$ cat config.mk
export PLATFORM = asap7
export DESIGN_NAME = add_arbiter
export DESIGN_NICKNAME = d
export VERILOG_FILES = /design/src/rtl/add_arbiter.sv
export SDC_FILE = /design/constraint.sdc
export NUM_CORES = 1
export LEC_CHECK = 0
export BUFFER_PORTS_ARGS = -buffer_cell BUFx4_ASAP7_75t_R
export CAP_MARGIN = 20
export CORE_ASPECT_RATIO = 1.4
export CORE_MARGIN = 0.5
export CORE_UTILIZATION = 59
export CORNER = TC
export CTS_CLUSTER_DIAMETER = 15
export DETAILED_ROUTE_END_ITERATION = 10
export PLACE_DENSITY_LB_ADDON = 0.2
export SLEW_MARGIN = 20
export SYNTH_ARGS = -nofsm -noshare
export SYNTH_HDL_FRONTEND = slang
export SYNTH_HIERARCHICAL = 1
export SYNTH_MINIMUM_KEEP_SIZE = 0
export SYNTH_SLANG_ARGS = --single-unit
$ cat constraint.sdc
# times in ps, capacitances in fF
create_clock -name clk -period 1615 [get_ports clk]
set_input_delay 242.25 -clock clk [delete_from_list [all_inputs] [get_ports clk]]
set_output_delay 242.25 -clock clk [all_outputs]
set_load 0.5 [all_outputs]
$ cat src/rtl/add_arbiter.sv
// Round-robin arbiter that shares one adder among NREQ requesters.
// A subtract takes two passes through the adder: negate b, then add it to a.

module rca_add #(
  parameter int N = 32
) (
  input  logic [N-1:0] a,
  input  logic [N-1:0] b,
  output logic [N-1:0] sum,
  output logic         ovf
);
  assign sum = a + b;
  assign ovf = (a[N-1] == b[N-1]) && (sum[N-1] != a[N-1]);
endmodule

// state | meaning
// IDLE  | no job held; combinational round-robin grant on req_ready
// NEG   | subtract first pass: b_reg <= ~b_reg + 1
// ADD   | a_reg + b_reg; latch result into rsp_*
// RESP  | rsp_valid held until rsp_ready
module add_arbiter #(
  parameter int N    = 32,
  parameter int NREQ = 4,
  parameter int IDW  = (NREQ > 1) ? $clog2(NREQ) : 1,
  parameter int CNTW = 16
) (
  input  logic              clk,
  input  logic              rst_n,
  input  logic [NREQ-1:0]   req_valid,
  output logic [NREQ-1:0]   req_ready,
  input  logic [NREQ-1:0]   req_op,
  input  logic [NREQ*N-1:0] req_a,
  input  logic [NREQ*N-1:0] req_b,
  output logic              rsp_valid,
  input  logic              rsp_ready,
  output logic [IDW-1:0]    rsp_id,
  output logic [N-1:0]      rsp_sum,
  output logic              rsp_ovf,
  output logic              busy,
  output logic [CNTW-1:0]   done_cnt
);

  typedef enum logic [1:0] {IDLE, NEG, ADD, RESP} state_t;

  state_t         state;
  logic [IDW-1:0] rr;
  logic [N-1:0]   a_reg;
  logic [N-1:0]   b_reg;
  logic           b_sign;
  logic           op_reg;

  logic           gnt_any;
  logic [IDW-1:0] gnt_idx;
  logic [N-1:0]   sel_a;
  logic [N-1:0]   sel_b;
  logic           sel_op;

  logic [N-1:0]   add_x;
  logic [N-1:0]   add_y;
  logic [N-1:0]   add_sum;
  logic           add_ovf;
  logic           sub_ovf;

  always_comb begin
    int idx;
    idx     = 0;
    gnt_any = 1'b0;
    gnt_idx = '0;
    for (int k = 0; k < NREQ; k++) begin
      idx = int'(rr) + k;
      if (idx >= NREQ) idx = idx - NREQ;
      if (!gnt_any && req_valid[idx]) begin
        gnt_any = 1'b1;
        gnt_idx = IDW'(idx);
      end
    end
  end

  // Gated by rst_n so req_ready reads as zero while reset is held.
  assign req_ready = (rst_n && state == IDLE && gnt_any) ? (NREQ'(1) << gnt_idx) : '0;

  assign sel_a  = req_a[int'(gnt_idx)*N +: N];
  assign sel_b  = req_b[int'(gnt_idx)*N +: N];
  assign sel_op = req_op[gnt_idx];

  assign add_x = (state == NEG) ? ~b_reg : a_reg;
  assign add_y = (state == NEG) ? N'(1) : b_reg;

  rca_add #(.N(N)) u_add (
    .a   (add_x),
    .b   (add_y),
    .sum (add_sum),
    .ovf (add_ovf)
  );

  // The original sign of b is kept apart so negating the most-negative value cannot corrupt it.
  assign sub_ovf = (a_reg[N-1] != b_sign) && (add_sum[N-1] != a_reg[N-1]);

  assign busy = (state != IDLE);

  always_ff @(posedge clk or negedge rst_n) begin
    if (!rst_n) begin
      state     <= IDLE;
      rr        <= '0;
      a_reg     <= '0;
      b_reg     <= '0;
      b_sign    <= 1'b0;
      op_reg    <= 1'b0;
      rsp_valid <= 1'b0;
      rsp_id    <= '0;
      rsp_sum   <= '0;
      rsp_ovf   <= 1'b0;
      done_cnt  <= '0;
    end else begin
      case (state)
        IDLE: begin
          if (gnt_any) begin
            a_reg  <= sel_a;
            b_reg  <= sel_b;
            b_sign <= sel_b[N-1];
            op_reg <= sel_op;
            rsp_id <= gnt_idx;
            rr     <= (int'(gnt_idx) == NREQ-1) ? '0 : gnt_idx + 1'b1;
            state  <= sel_op ? NEG : ADD;
          end
        end
        NEG: begin
          b_reg <= add_sum;
          state <= ADD;
        end
        ADD: begin
          rsp_sum   <= add_sum;
          rsp_ovf   <= op_reg ? sub_ovf : add_ovf;
          rsp_valid <= 1'b1;
          state     <= RESP;
        end
        RESP: begin
          if (rsp_ready) begin
            rsp_valid <= 1'b0;
            done_cnt  <= done_cnt + 1'b1;
            state     <= IDLE;
          end
        end
        default: state <= IDLE;
      endcase
    end
  end

endmodule

After elaboration in Yosys (flattened, before gate mapping)
Cells that the tools add are included.
{"block": "totals", "reg_bits": 122, "inputBits": 267, "output_inout_bits": 57, "word_cells": 102}
{"block": "classes", "n_addsub": 10, "order_cmp": 9, "eq_ne": 10, "shifts": 3, "mux": 39, "bitwise_logic": 1, "n_reduce_logical": 19}
{"operator": "variable part select 128 x 8 -> 32 bit", "n": 2}
{"operator": "two-way mux 32 bit", "n": 7}
{"operator": "< comparator 32 x 4 -> 1 bit, second input constant", "n": 4}
{"operator": "case mux 32 bit (2 select lines)", "n": 1}
{"operator": "adder 32 bit", "n": 1}
{"operator": "NOT 32 bit", "n": 1}
{"operator": "adder 16 x 1 -> 16 bit, second input constant", "n": 1}
{"operator": "two-way mux 2 bit", "n": 8}
{"operator": "two-way mux 1 bit", "n": 15}
{"operator": "subtractor 3 x 3 -> 4 bit, second input constant", "n": 3}
{"operator": "binary-select mux 1 bit (select 2 bit)", "n": 5}
{"operator": "AND reduction 2 bit", "n": 5}
{"operator": "greater-or-equal comparator 3 bit, second input constant", "n": 3}
{"operator": "case mux 2 bit (4 select lines)", "n": 1}
{"operator": "logical AND 1 bit", "n": 7}
{"operator": "adder 2 x 2 -> 3 bit, second input constant", "n": 2}
{"operator": "nonzero test 2 bit", "n": 3}
{"operator": "== test 2 x 1 -> 1 bit, second input constant", "n": 2}
{"operator": "== test 2 bit, second input constant", "n": 2}
{"operator": "two-way mux 4 bit", "n": 1}
{"operator": "!= test 2 bit, second input constant", "n": 2}
{"operator": "<< shifter 1 x 2 -> 4 bit, first input constant", "n": 1}
{"operator": "subtractor 2 x 3 -> 4 bit, second input constant", "n": 1}
{"operator": "adder 2 x 1 -> 3 bit, second input constant", "n": 1}
{"operator": "8 further kinds", "n": 12}

Longest topological paths before layout
Gate-level depths: netlist of the first run.
{"block": "depth", "ltp_word": 20, "depth_mapped": 18, "ltp_nobuf": 15}

Cells and area by module
Netlist of the first run, hierarchy kept.
{"module": "add_arbiter", "instances": 1, "cells_each": 1017, "area_each_um2": 122.836, "seq_area_each_um2": 46.248}
{"module": "rca_add", "instances": 1, "cells_each": 274, "area_each_um2": 31.726, "seq_area_each_um2": 0.000}

Worst setup path after synthesis of the first run
Ideal clock, no wire load.
{"block": "synth_timing", "path_type": "input to output", "start": "input req_valid[0]", "end": "output req_ready[0]", "arrival_time_ps": 426.6, "required_time_ps": 1372.8, "slack_ps": 946.1, "path_stages": 7, "n_path_buf": 3, "path_cell_list": "AND2x2 AO21x1 AO221x1 BUFx2 BUFx2 BUFx2 AND4x1"}
{"block": "synth_between", "elab_chain_cells": 15}
{"item": "start: declaration", "line": "29", "source": "input logic [NREQ-1:0] req_valid,"}
{"item": "binary-select mux 1 bit (select 2 bit)", "line": "72", "source": "if (!gnt_any && req_valid[idx]) begin"}
{"item": "two-way mux 1 bit (not written as such) (2 in a row)", "line": "72"}
{"item": "two-way mux 1 bit", "line": "72"}
{"item": "zero test 1 bit", "line": "72"}
{"item": "logical AND 1 bit", "line": "72"}
{"item": "two-way mux 1 bit", "line": "72"}
{"item": "zero test 1 bit", "line": "72"}
{"item": "logical AND 1 bit", "line": "72"}
{"item": "two-way mux 1 bit", "line": "72"}
{"item": "zero test 1 bit", "line": "72"}
{"item": "logical AND 1 bit", "line": "72"}
{"item": "two-way mux 2 bit or two-way mux 1 bit (tied branches)", "line": "72"}
{"item": "<< shifter 1 x 2 -> 4 bit or logical AND 1 bit (tied branches)", "line": "80", "source": "assign req_ready = (rst_n && state == IDLE && gnt_any) ? (NREQ'(1) << gnt_idx) : '0;"}
{"item": "two-way mux 4 bit (*)", "line": "80"}
{"item": "end: declaration", "line": "30", "source": "output logic [NREQ-1:0] req_ready,"}
Every way passes the cells marked *; elsewhere a longest branch is shown, timed or not. The select of a mux whose other input is x is not followed.

Worst setup path after layout of the first run
{"block": "layout_timing", "start": "input req_valid[0]", "end": "output req_ready[2]"}
Same word-level chain as after synthesis.

==> flow_results.org, run 1 <==
** Route
- Total via count after detailed routing :: about 14,000
- After detailed routing, the total wire length is 3.895 mm.
- DRC errors left :: 0
- Number of detailed-route iterations in the first pass :: 4
- Count of antenna-violating nets left after detailed routing :: 0
- After the first detailed-routing iteration, the DRC count stood at 390.
- Detailed-route vias per instance :: roughly 7.5
- Dividing the detail-routed wire length by the instance count gives 2.146 µm.

** Finish
- Of the cells placed in the final design, the portion with a size suffix greater than 1 is 40.24%.
- Number of antenna cells inserted :: 0
- Number of fill cells in the layout :: 1,352
- Sequential Area :: 46.25 µm²
- Summing all multi-input logic gate instances after layout gives 94.74 µm².
- Compared with the post-synthesis result, the final layout area differs by 27.14%.
- Cells fill about three quarters of the core in the end.
- The net count of the finished layout is 1,930.
- Post-Layout Cell Count :: 1,815

** Synth
- Average cell area after synthesis :: 0.1197 µm²
- In the synthesized netlist the async set-or-reset flop fraction comes to 100.0%.
- In the synthesized netlist the dominant register cell turns out to be DFFASRHQNx1.
- Number of flip-flops and latches in the synthesized netlist :: 122
- The Yosys step of the flow raised 33 warnings.
- The cell count after synthesis came out at 1,291.
- Area of the mapped netlist :: 154.6 µm²
- Unique cell type count in the Yosys netlist :: 33
- Sequential fraction of the synthesis area :: 29.92%

** Global routing
- Global routing finished with a remaining overflow of 0.
- Via count of the first global-routing pass :: 12,470
- Pin count of the biggest net entering global routing :: 134
- Global routing used 15.70% of the available tracks.
- The first global-routing pass estimated 5.976 mm of wire.

** Critical path
- Along the worst path, the maximum fanout reaches 80.
- Worst Path Required :: 1373 ps
- The worst setup path is launched from an input port.
- STA classifies the critical path endpoint as an output port.
- By startpoint and endpoint, the worst setup path is classified as input port to output port.
- STA puts the critical path data arrival time at 626 ps.

** Power and ir drop
- Net switching is 41.30% of the power.
- Share of total power in sequential cells :: between 15 and 20%
- In this run, the combinational gates consume 73.6% of the power.
- Part of the power in the clock network :: 9.3%
- For this design the static power due to leakage is 155.1 nW.
- IR analysis of the VDD net gives a maximum drop of around 0.0017 V.
- The design draws 1.039 mW.
- P_int :: between 0.6 and 0.7 mW
- For this design the total switching power over the nets is 0.4293 mW.
- Power spread over the standard cell area amounts to 5289 nW/µm².

** Clocking
- Cells resized by post-CTS repair :: 0
- Clock tree sinks :: between 100 and 150
- Postcts setup bufs :: 0
- The longest clock path from root to sink contains 2 buffers.
- The tree is rooted in a BUFx4.
- CTS H-Tree Depth :: 4
- In this run, CTS created clock tree buffers numbering 17.
- Number of buffers inserted by hold repair at cts :: 0
- After clock tree synthesis, the clock-pin slew on the worst setup and hold paths is 15 ps.
- Clock latency of the later-clocked register in the worst-skew pair :: around 85 ps
- Clock tree from TritonCTS :: built

** Timing
- Counting I/O delays and the setup requirement, the final critical path takes 868.7 ps.
- Hold is met by around 66 ps.
- RSZ-0062 raised after global routing :: no
- Count of final hold-check violations :: 0
- Final number of max-transition violations :: 0
- Summed over all failing endpoints, the final setup total negative slack is 0 ps.
- Measured against its own limit, the worst slew margin works out to 12.38%.
- Setup clock skew after layout :: 5.790 ps
- The final critical path takes up 53.79% of the cycle.
- Final number of setup-violating endpoints :: 0
- At the pin with the least slew margin, the transition time is 280.4 ps.
- Static timing analysis puts the maximum clock frequency at 1151 MHz.

** Outcome
- The flow ran to the end, and the final reports show no timing, DRC or antenna violations.

** Job
- Max-cap violations in this run came to 0.

** Place
- Counting tap cells, the placed design contains a total of 1,780 instances.
- RD Place Congestion :: ~0.59
- DPL Wire Length :: ~3.0 mm
- Number of buffers added on ports :: 323

** Floorplanning
- The die covers approximately 300 µm².
- The total area inside the core boundary comes to 257.2 µm².
- Die width :: 14.68 µm
- Chip Height :: 20.15 µm
- Starting Density :: 60.10%
- Row count :: 70
- Count of boundary I/O pins :: 324

** Worst hold path
- Path type of the worst min-delay path :: flop to flop
cell type report:
cell class	instances	area share, %
timing repair buffer	337	17.87
inverter	133	2.960
tie	122	2.716
clock inverter	11	0.5268
multi-input combinational	929	48.21
clock buffer	21	2.100
sequential	122	23.53
tap	140	2.077
final timing paths:
path | startpoint | end | slack [ps] | cells after the start
setup / recovery | req_valid[0] | req_ready[2] | 746 | 7
hold / removal | done_cnt[15]$_DFFE_PN0P_ | done_cnt[15]$_DFFE_PN0P_ | 66 | 2
setup reg to reg | state[0]$_DFFE_PN0P_ | rsp_ovf$_DFFE_PN0P_ | 878 | 16
hold reg to reg | done_cnt[15]$_DFFE_PN0P_ | done_cnt[15]$_DFFE_PN0P_ | 66 | 2
max in group asynchronous | rst_n | rsp_sum[10]$_DFFE_PN0P_ | 1266 | 2
min in group asynchronous | rst_n | rsp_id[1]$_DFFE_PN0P_ | 166 | 1
power by group through the flow:
stage / clock network (mW) / registers, mW / logic [mW]
6_report: 0.0968 / 0.178 / 0.765
3_3_place_gp: 0 / 0.179 / 0.738
2_1_floorplan: 0 / 0.174 / 0.646
3_5_place_dp: 0 / 0.180 / 0.745
5_1_grt: 0.100 / 0.180 / 0.790
4_1_cts: 0.0971 / 0.178 / 0.749
cell usage in the layout (no fill, tap or decap), drive strengths merged:
cell	count
OA211	9
AO221	7
OA31	1
NOR2	42
AND3	283
XOR2	43
OR2	10
AOI21	5
XNOR2	28
OAI21	8
TIEHI	122
BUF	358
DFFASRHQN	122
AND4	10
INV	144
OA21	71
FA	1
OR4	6
OR5	68
AOI211	2
NAND3	2
MAJ	37
AOI221	1
AO21	106
NAND2	16
AO32	32
AND5	1
AO222	1
OR3	34
AO211	4
AND2	101
worst max-delay path, stage by stage:
cell and delay (ps):
BUFx4 23, AND2x2 21, AO21x1 19, AO221x2 107, BUFx3 106, AND4x1 54
BUFx4 25
per-layer routing:
metal / vias to the layer above / GRT usage [%] / routed length [µm]
M7: - / 0 / 0
M6: 0 / 0 / 0
M5: 0 / 4.061 / 135
M4: 173 / 5.944 / 564
M3: 1163 / 32.91 / 1997
M2: 7160 / 33.78 / 1197
M1: 5201 / - / -
cell families after synthesis:
kind of cell | after synthesis | synth area share [%]
other | 1 | 0.02830
and+or+nand+nor | 573 | 33.99
AOI/OAI and AO/OA | 247 | 16.64
adders and majority gates | 38 | 3.273
buffers and inverters | 239 | 8.763
xor gates and xnor gates | 71 | 7.386
DFF | 122 | 29.92
stage by stage:
stage               instance area (µm²)  worst slack [ps]
CTS                               195.4             758.9
global placement                  190.3             764.4
finish                            196.5             746.3
floorplan                         159.9             946.1
global route                      196.5             741.1
detailed placement                190.3             759.4
cell usage after synthesis, types with 2 or more instances:
cell         instances  area share [%]
AND3x1             283              16
INVx1              133             3.8
DFFASRHQNx1        122              30
AO21x1             106             6.0
BUFx2              106             5.0
AND2x2             101             5.7
OA21x2              71             4.7
OR5x1               68             5.1
XOR2x2              43             4.5
NOR2x1              42             2.4
MAJx2               37             3.1
OR3x1               34             1.9
AO32x1              32             2.4
XNOR2x2             26             2.7
NAND2x1             16            0.91
OR2x2               10            0.57
AND4x1               9            0.59
OA211x2              9            0.68
OAI21x1              8            0.60
AO221x1              7            0.66
OR4x1                6            0.40
AOI21x1              5            0.38
AO211x2              4            0.60
AOI211x1             2            0.23
NAND3x1              2            0.21
XNOR2x1              2            0.23
Power figures use the tool's default switching activity.
==> inputs of run 2 (changes only) <==
--- a/config.mk
+++ b/config.mk
@@ -9,7 +9,7 @@
 export CAP_MARGIN = 20
 export CORE_ASPECT_RATIO = 1.4
 export CORE_MARGIN = 0.5
-export CORE_UTILIZATION = 59
+export CORE_UTILIZATION = 50
 export CORNER = TC
 export CTS_CLUSTER_DIAMETER = 15
 export DETAILED_ROUTE_END_ITERATION = 10
==> constraint.sdc (replaced) <==
# times in ps, capacitances in fF
create_clock -name clk -period 720 [get_ports clk]
set_input_delay 108 -clock clk [delete_from_list [all_inputs] [get_ports clk]]
set_output_delay 108 -clock clk [all_outputs]
set_load 0.5 [all_outputs]
==> flow_results.org, run 2 (synthesized netlist as in run 1, its figures left out) <==
** Global routing
- For this run, global-route usage on M2 was measured as 31.58%.
- Pin count of the biggest net entering global routing :: about 110
- For this run the aggregate overflow at the end of global routing stands at 0.
- The first global-routing pass estimated 6.305 mm of wire.
- The via count of the first global-routing pass is 12,870.
- Global routing used 5.791% of the available M4 tracks.
- GRT Util Overall :: 14.24%
- After global routing, the most crowded layer is M2.
- M3 track demand over resource in global routing :: 28.52%

** Place
- Number of buffers added on ports :: between 300 and 400
- DPL Wire Length :: 3.166 mm
- Routability-driven placement finished with a final weighted congestion of 0.6163.
- Counting tap cells, the placed design contains a total of 1,802 instances.

** Critical path
- STA classifies the critical path endpoint as a flop.
- Data arrives at the worst endpoint at just under 700 ps.
- Sum of buffers and inverters on the critical path :: 2
- Crit-path leading delay family :: compound AO/OA/AOI/OAI gates
- By startpoint and endpoint, the worst setup path is classified as flop to flop.
- Maximum net fanout on the critical path :: 38
- Delay contributed by the slowest stage of the critical path :: 86 ps
- Slowest cell on the critical path :: AND2x2
- The worst setup path is launched from a flop.
- Worst Path Required :: between 700 and 800 ps
- Traced cell by cell, the critical path runs through INVx1, AND2x2, BUFx6f, OA21x2, XOR2x2, AND4x1, AO211x2, OA211x2, OA211x2, AOI21x1, XNOR2x2, OR3x1, AOI21x1, AO21x1, AO21x1.

** Finish
- The filler cells instantiated in the layout total 1,711.
- In the layout the commonest cells are 324 x BUFx4, 283 x AND3x1, 133 x INVx1, 122 x DFFASRHQNx1, 122 x TIEHIx1.
- The repair_antennas step left the layout with diodes totalling 0.
- The library cell used most frequently in the layout, excluding fill and tap cells, is BUFx4.
- Layout Area Growth over Synthesis :: 27.81%
- Fin nets :: 1,938
- Fraction of layout instances using a drive strength above 1 :: approximately two fifths
- Post-Layout Cell Count :: approximately 1,800

** Clocking
- Clock tree synthesis inserted a total of 17 buffers.
- Postcts setup bufs :: 0
- Clock-pin slew was measured on the worst setup and hold paths at 16 ps.
- TritonCTS built the clock tree.
- In this run, post-CTS hold repair placed 0 buffers.
- Clock latency on the worst-skew pair, taken at its later pin, is about 89 ps.
- Counting every sink on the clock net gives 122.
- The tree is rooted in a BUFx4.
- In this run the deepest clock path goes through 2 buffers.
- CTS built an H-tree with a depth of 4.
- Cells resized by post-CTS repair :: 0

** Floorplanning
- The die is 21.80 µm tall.
- Count of boundary I/O pins :: 324
- From left edge to right edge, the die measures 15.86 µm.
- Row count :: 76
- Area enclosed by the die boundary :: 345.8 µm²
- The region available for standard cell placement spans roughly 300 µm².
- Once the floorplan was initialized, standard cells occupied around half of the core.

** Timing
- Accumulated negative setup slack :: 0 ps
- The number of hold violations in the final report came to 0.
- Setup repair after global routing left no endpoint under its margin.
- The max-slew violation count came to 0.
- The worst pin sits at a relative slew slack of a little under a tenth.
- For this run, the top clock speed supported by timing is 1618 MHz.
- On the final layout, the worst clock skew is 7.661 ps.
- Share of the clock period used by the worst path after layout :: 85.84%
- Worst-Margin Slew :: 291.0 ps
- The clock period could shrink to 618.0 ps.
- Final number of setup-violating endpoints :: 0

** Route
- After detailed routing, the number of vias per cell comes to 7.562.
- M4 routed WL :: approximately 520 µm
- After detailed routing, the M3 layer carries roughly 2 mm of wire.
- The first TritonRoute pass finished after 4 iterations.
- The final layout contains routed wiring with a total length of a little over 4 mm.
- Total via count after detailed routing :: 13,880
- M2 wire length :: 1.384 mm
- DRC errors left :: 0
- Count of antenna-violating nets left after detailed routing :: 0
- WL/cell :: 2.225 µm
- First DRT Iteration DRCs :: 394

** Power and ir drop
- Leakage power :: 155.8 nW
- Peak supply drop :: 0.003552 V
- For this design the ratio of total power to cell area is 11,810 nW/µm².

** Worst hold path
- Path type of the worst min-delay path :: input port to asynchronous set/reset pin

** Outcome
- The flow ran to the end, and the final reports show no timing, DRC or antenna violations.

** Job
- Count of maximum capacitance violations :: 0
## run 2: cell types whose count changed in the layout (fill, tap and decap cells not counted), moves of 3 or more
cell	delta
INVx4	-3
INVx3	+3
BUFx10	+3
BUFx3	+7
## run 2: through the flow
stage | total power [mW] | util (%) | hold WS, ps | setup slack [ps] | area (µm²)
final | 2.332 | 65.06 | 28.64 | 102.0 | 197.5
after global routing | 2.410 | 65.06 | 24.11 | 88.13 | 197.5
after CTS | 2.323 | 64.92 | 47.98 | 109.8 | 197.1
after detailed placement | 2.102 | 63.15 | 65.95 | 117.2 | 191.7
after global placement | 2.088 | 63.15 | 65.53 | 125.3 | 191.7
after floorplan | 1.840 | - | 64.56 | 151.9 | 159.9
## run 2: where the power goes
| part | internal, mW | total (mW) | leakage (nW) | switching (mW) |
|---|---|---|---|---|
| sequential | 0.340 | 0.396 | 21.3 | 0.0564 |
| combinational | 0.898 | 1.72 | 127 | 0.819 |
| clock | 0.128 | 0.219 | 7.42 | 0.0910 |
| total | 1.37 | 2.33 | 156 | 0.966 |
## run 2: final cells by class
| class | count | area, µm² | area share [%] |
|---|---|---|---|
| Inverter | 133 | 5.817 | 2.945 |
| Multi-Input combinational cell | 929 | 94.74 | 47.96 |
| Tap cell | 152 | 4.432 | 2.244 |
| Clock buffer | 21 | 4.184 | 2.118 |
| Tie cell | 122 | 5.336 | 2.701 |
| Timing Repair Buffer | 345 | 35.59 | 18.02 |
| Clock inverter | 11 | 1.196 | 0.6052 |
| Sequential cell | 122 | 46.25 | 23.41 |
## run 2: worst reg2reg max path: cells and delay by family (launching register included)
| kind | cells | stage delay, ps |
|---|---|---|
| AO/OA/AOI/OAI | 8 | 220 |
| buffers and inverters | 2 | 94 |
| XOR/XNOR | 2 | 78 |
| AND/OR/NAND/NOR | 3 | 145 |
| flip-flops | 1 | 61 |
## run 2: per-layer routing
| layer | part of all wire, % | vias up |
|---|---|---|
| M1 | - | 5215 |
| M6 | 0 | 2 |
| M3 | 50 | 1075 |
| M4 | 13 | 187 |
| M2 | 34 | 7396 |
| M7 | 0 | - |
| M5 | 3.9 | 2 |
## run 2: final timing paths
path                                       endpoint  depth (start not counted)                startpoint  slack [ps]
max                             rsp_ovf$_DFFE_PN0P_                         15      state[0]$_DFFE_PN0P_         102
min                           rsp_id[0]$_DFFE_PN0P_                          1                     rst_n          29
max reg2reg                     rsp_ovf$_DFFE_PN0P_                         15      state[0]$_DFFE_PN0P_         102
min reg2reg                done_cnt[15]$_DFFE_PN0P_                          2  done_cnt[15]$_DFFE_PN0P_          65
max in group asynchronous   rsp_sum[11]$_DFFE_PN0P_                          2                     rst_n         550
min in group clk              rsp_valid$_DFFE_PN0P_                          3                 rsp_ready          54
==> inputs of run 3 (changes only) <==
--- a/config.mk
+++ b/config.mk
@@ -13,7 +13,9 @@
 export CORNER = TC
 export CTS_CLUSTER_DIAMETER = 15
 export DETAILED_ROUTE_END_ITERATION = 10
+export GPL_TIMING_DRIVEN = 0
 export PLACE_DENSITY_LB_ADDON = 0.2
+export RECOVER_POWER = 25
 export SLEW_MARGIN = 20
 export SYNTH_ARGS = -nofsm -noshare
 export SYNTH_HDL_FRONTEND = slang
==> flow_results.org, run 3 (synthesized netlist as in run 1, its figures left out) <==
** Finish
- Fraction of the core area covered by cells at the end of the flow :: 66.63%
- Of the cells placed in the final design, the portion with a size suffix greater than 1 is 43.36%.
- Number of antenna cells inserted :: 0
- After filler insertion, the fill cell instance count of the layout stands at about 1,700.
- Compared with the post-synthesis result, the final layout area differs by 30.89%.
- The top cell types in the final layout, fill and taps aside, are 323 x BUFx4, 283 x AND3x1, 133 x INVx1, 122 x DFFASRHQNx1, 122 x TIEHIx1.
- Most common cell after layout, fill and taps aside :: BUFx4
- For this run, the number of standard cells in the final layout without fillers is 1,921.
- Area used by multi-input combinational logic :: 94.73 µm²
- Fin nets :: between 2,000 and 2,500
- Design Area, Final :: 202.3 µm²
- Across the whole layout, storage elements account for 46.25 µm².

** Floorplanning
- Die width :: around 16 µm
- The floorplan step defined a die boundary enclosing 345.8 µm².
- Starting Density :: ~51%
- Row count :: 76
- 324 I/O pins were placed.
- Chip Height :: 21.80 µm
- Core ar. :: just over 300 µm²

** Critical path
- Cell depth of the worst flop-to-flop path :: 18
- For this run, the slowest stage of the critical path takes 56 ps.
- The slowest stage of the critical path belongs to the cell DFFASRHQNx1.
- Sum of buffers and inverters on the critical path :: 5
- Worst Path Required :: 787 ps
- Setup CP Type :: flop to flop
- In this run the worst path has a maximum fanout of 10.
- Setup slack of the most critical reg-to-reg path :: 53 ps
- Traced cell by cell, the critical path runs through BUFx2, INVx1, AND2x2, BUFx2, BUFx2, OA21x2, XOR2x2, AND5x1, OA211x2, OA211x2, OA211x2, AOI21x1, XNOR2x2, INVx1, OR3x1, AOI21x1, AO21x1, AO21x1.
- In this run the number of cells on the critical path is 18.
- Crit path capture type :: flop
- Critical Path Source Type :: flop
- Following the worst setup path forward leads to its endpoint at rsp_ovf$_DFFE_PN0P_.
- In this design, the largest share of critical-path delay is due to compound AO/OA/AOI/OAI gates.
- FF-to-FF End :: rsp_ovf$_DFFE_PN0P_
- The startpoint identified for the worst register-to-register timing path is state[0]$_DFFE_PN0P_.
- The critical path starts at state[0]$_DFFE_PN0P_.
- For the worst setup path, the data arrival time is 734 ps.

** Place
- Number of buffers added on ports :: 323
- DPL Wire Length :: 3.959 mm
- The placed instances occupy a cell area of 198.1 µm².
- RD Place Congestion :: ~0.63
- Once placement completed, the tool counted placed cells totaling 1,889.

** Route
- For this run, design rule violations remaining after detail routing come to 0.
- Count of antenna-violating nets left after detailed routing :: 0
- Before antenna repair, the detailed router went through 6 iterations.
- Detailed Route WL :: 4.745 mm
- M3 wire length :: 2.498 mm
- Dividing the detail-routed via count by the number of cells gives 7.680.
- Total via count after detailed routing :: approximately 15,000
- M4 routed WL :: 666 µm
- First DRT Iteration DRCs :: 302
- WL/cell :: around 2.5 µm
- In the final routing, the length of wire on M2 measures 1.354 mm.

** Timing
- Worst-Margin Slew :: 223.0 ps
- Highest attainable clock frequency :: 1500 MHz
- Dividing the final minimum period by the clock period gives 92.61%.
- Summed over all failing endpoints, the final setup total negative slack is 0 ps.
- The tightest hold path in the finished design has a slack of 35.08 ps.
- For the final database, setup skew stands at about 7.0 ps.
- Final number of setup-violating endpoints :: 0
- RSZ-0062 raised after global routing :: no
- Count of final hold-check violations :: 0
- Final min period :: 666.8 ps
- The worst pin sits at a relative slew slack of 30.33%.
- The max-slew violation count came to 0.

** Worst hold path
- The path class of the tightest hold or removal check is input port to asynchronous set/reset pin.

** Global routing
- The first global-routing pass estimated 7.055 mm of wire.
- Final global-route overflow total :: 0
- Entering global routing, the biggest net connects 50 pins.
- Via count of the first global-routing pass :: 13,690
- GRT Util Overall :: 16.55%

** Power and ir drop
- Leakage power :: 160.1 nW
- IR analysis of the VDD net gives a maximum drop of 0.003638 V.
- Power density over the cells :: 11,830 nW/µm²

** Clocking
- After clock tree synthesis, the clock-pin slew on the worst setup and hold paths is 16 ps.
- The clock tree synthesis step divided the H-tree into 4 levels.
- Clock buffers created by TritonCTS :: 17
- Cells resized by post-CTS repair :: 0
- CTS root buffer :: BUFx4
- The longest clock path from root to sink contains 2 buffers.
- Postcts setup bufs :: 0
- TritonCTS built the clock tree.
- At the later pin of the worst-skew pair, clock insertion delay measures 89 ps.
- Number of buffers inserted by hold repair at cts :: 0
- Clock tree sinks :: 122

** Job
- Count of maximum capacitance violations :: 0

** Outcome
- The run finished with clean final reports.
run 3: changes by cell type in the layout (fill, tap and decap cells not counted), sizes merged:
| cell | change |
|---|---|
| BUF | +85 |
| CKINVDC | -1 |
| INV | +2 |
run 3: cell type report:
class,instances,share of cell area [%]
sequential,122,22.86
multi-input combinational,929,46.82
tie,122,2.638
buffer,106,3.820
clock inverter,12,0.5405
timing repair buffer,325,16.35
clock buffer,20,1.903
tap,152,2.191
inverter,133,2.875
run 3: worst min path at each step:
stage | slack [ps] | from | endpoint
CTS | 22 | rst_n | rsp_id[1]$_DFFE_PN0P_
finish | 35 | rst_n | rsp_id[1]$_DFFE_PN0P_
floorplan | 65 | done_cnt[15]$_DFFE_PN0P_ | done_cnt[15]$_DFFE_PN0P_
global placement | 65 | done_cnt[15]$_DFFE_PN0P_ | done_cnt[15]$_DFFE_PN0P_
global route | 33 | rst_n | rsp_id[1]$_DFFE_PN0P_
detailed placement | 69 | done_cnt[15]$_DFFE_PN0P_ | done_cnt[15]$_DFFE_PN0P_
run 3: worst register-to-register path, delay by kind of cell (launching register included):
| family | cells | stage delay [ps] |
|---|---|---|
| flops | 1 | 56 |
| compound gates | 8 | 224 |
| xor+xnor | 2 | 80 |
| buf+inv | 5 | 162 |
| simple gates | 3 | 124 |
run 3: power by group:
group / switching (mW) / internal (mW) / total (mW)
Combinational: 0.863 / 0.924 / 1.79
Clock: 0.0937 / 0.118 / 0.212
Sequential: 0.0542 / 0.340 / 0.394
Total: 1.01 / 1.38 / 2.39
run 3: stage by stage:
step                      power [mW]  setup WS, ps
after floorplan                1.840         151.9
after CTS                      2.376         61.01
after global routing           2.466         39.52
after global placement         2.148         74.22
final                          2.393         53.21
after detailed placement       2.163         67.13
run 3: metal layers:
| layer | track usage (%) | up-vias |
|---|---|---|
| M7 | 0 | - |
| M6 | 0 | 0 |
| M1 | - | 5388 |
| M2 | 31.77 | 7714 |
| M5 | 5.496 | 2 |
| M4 | 6.681 | 220 |
| M3 | 36.47 | 1429 |
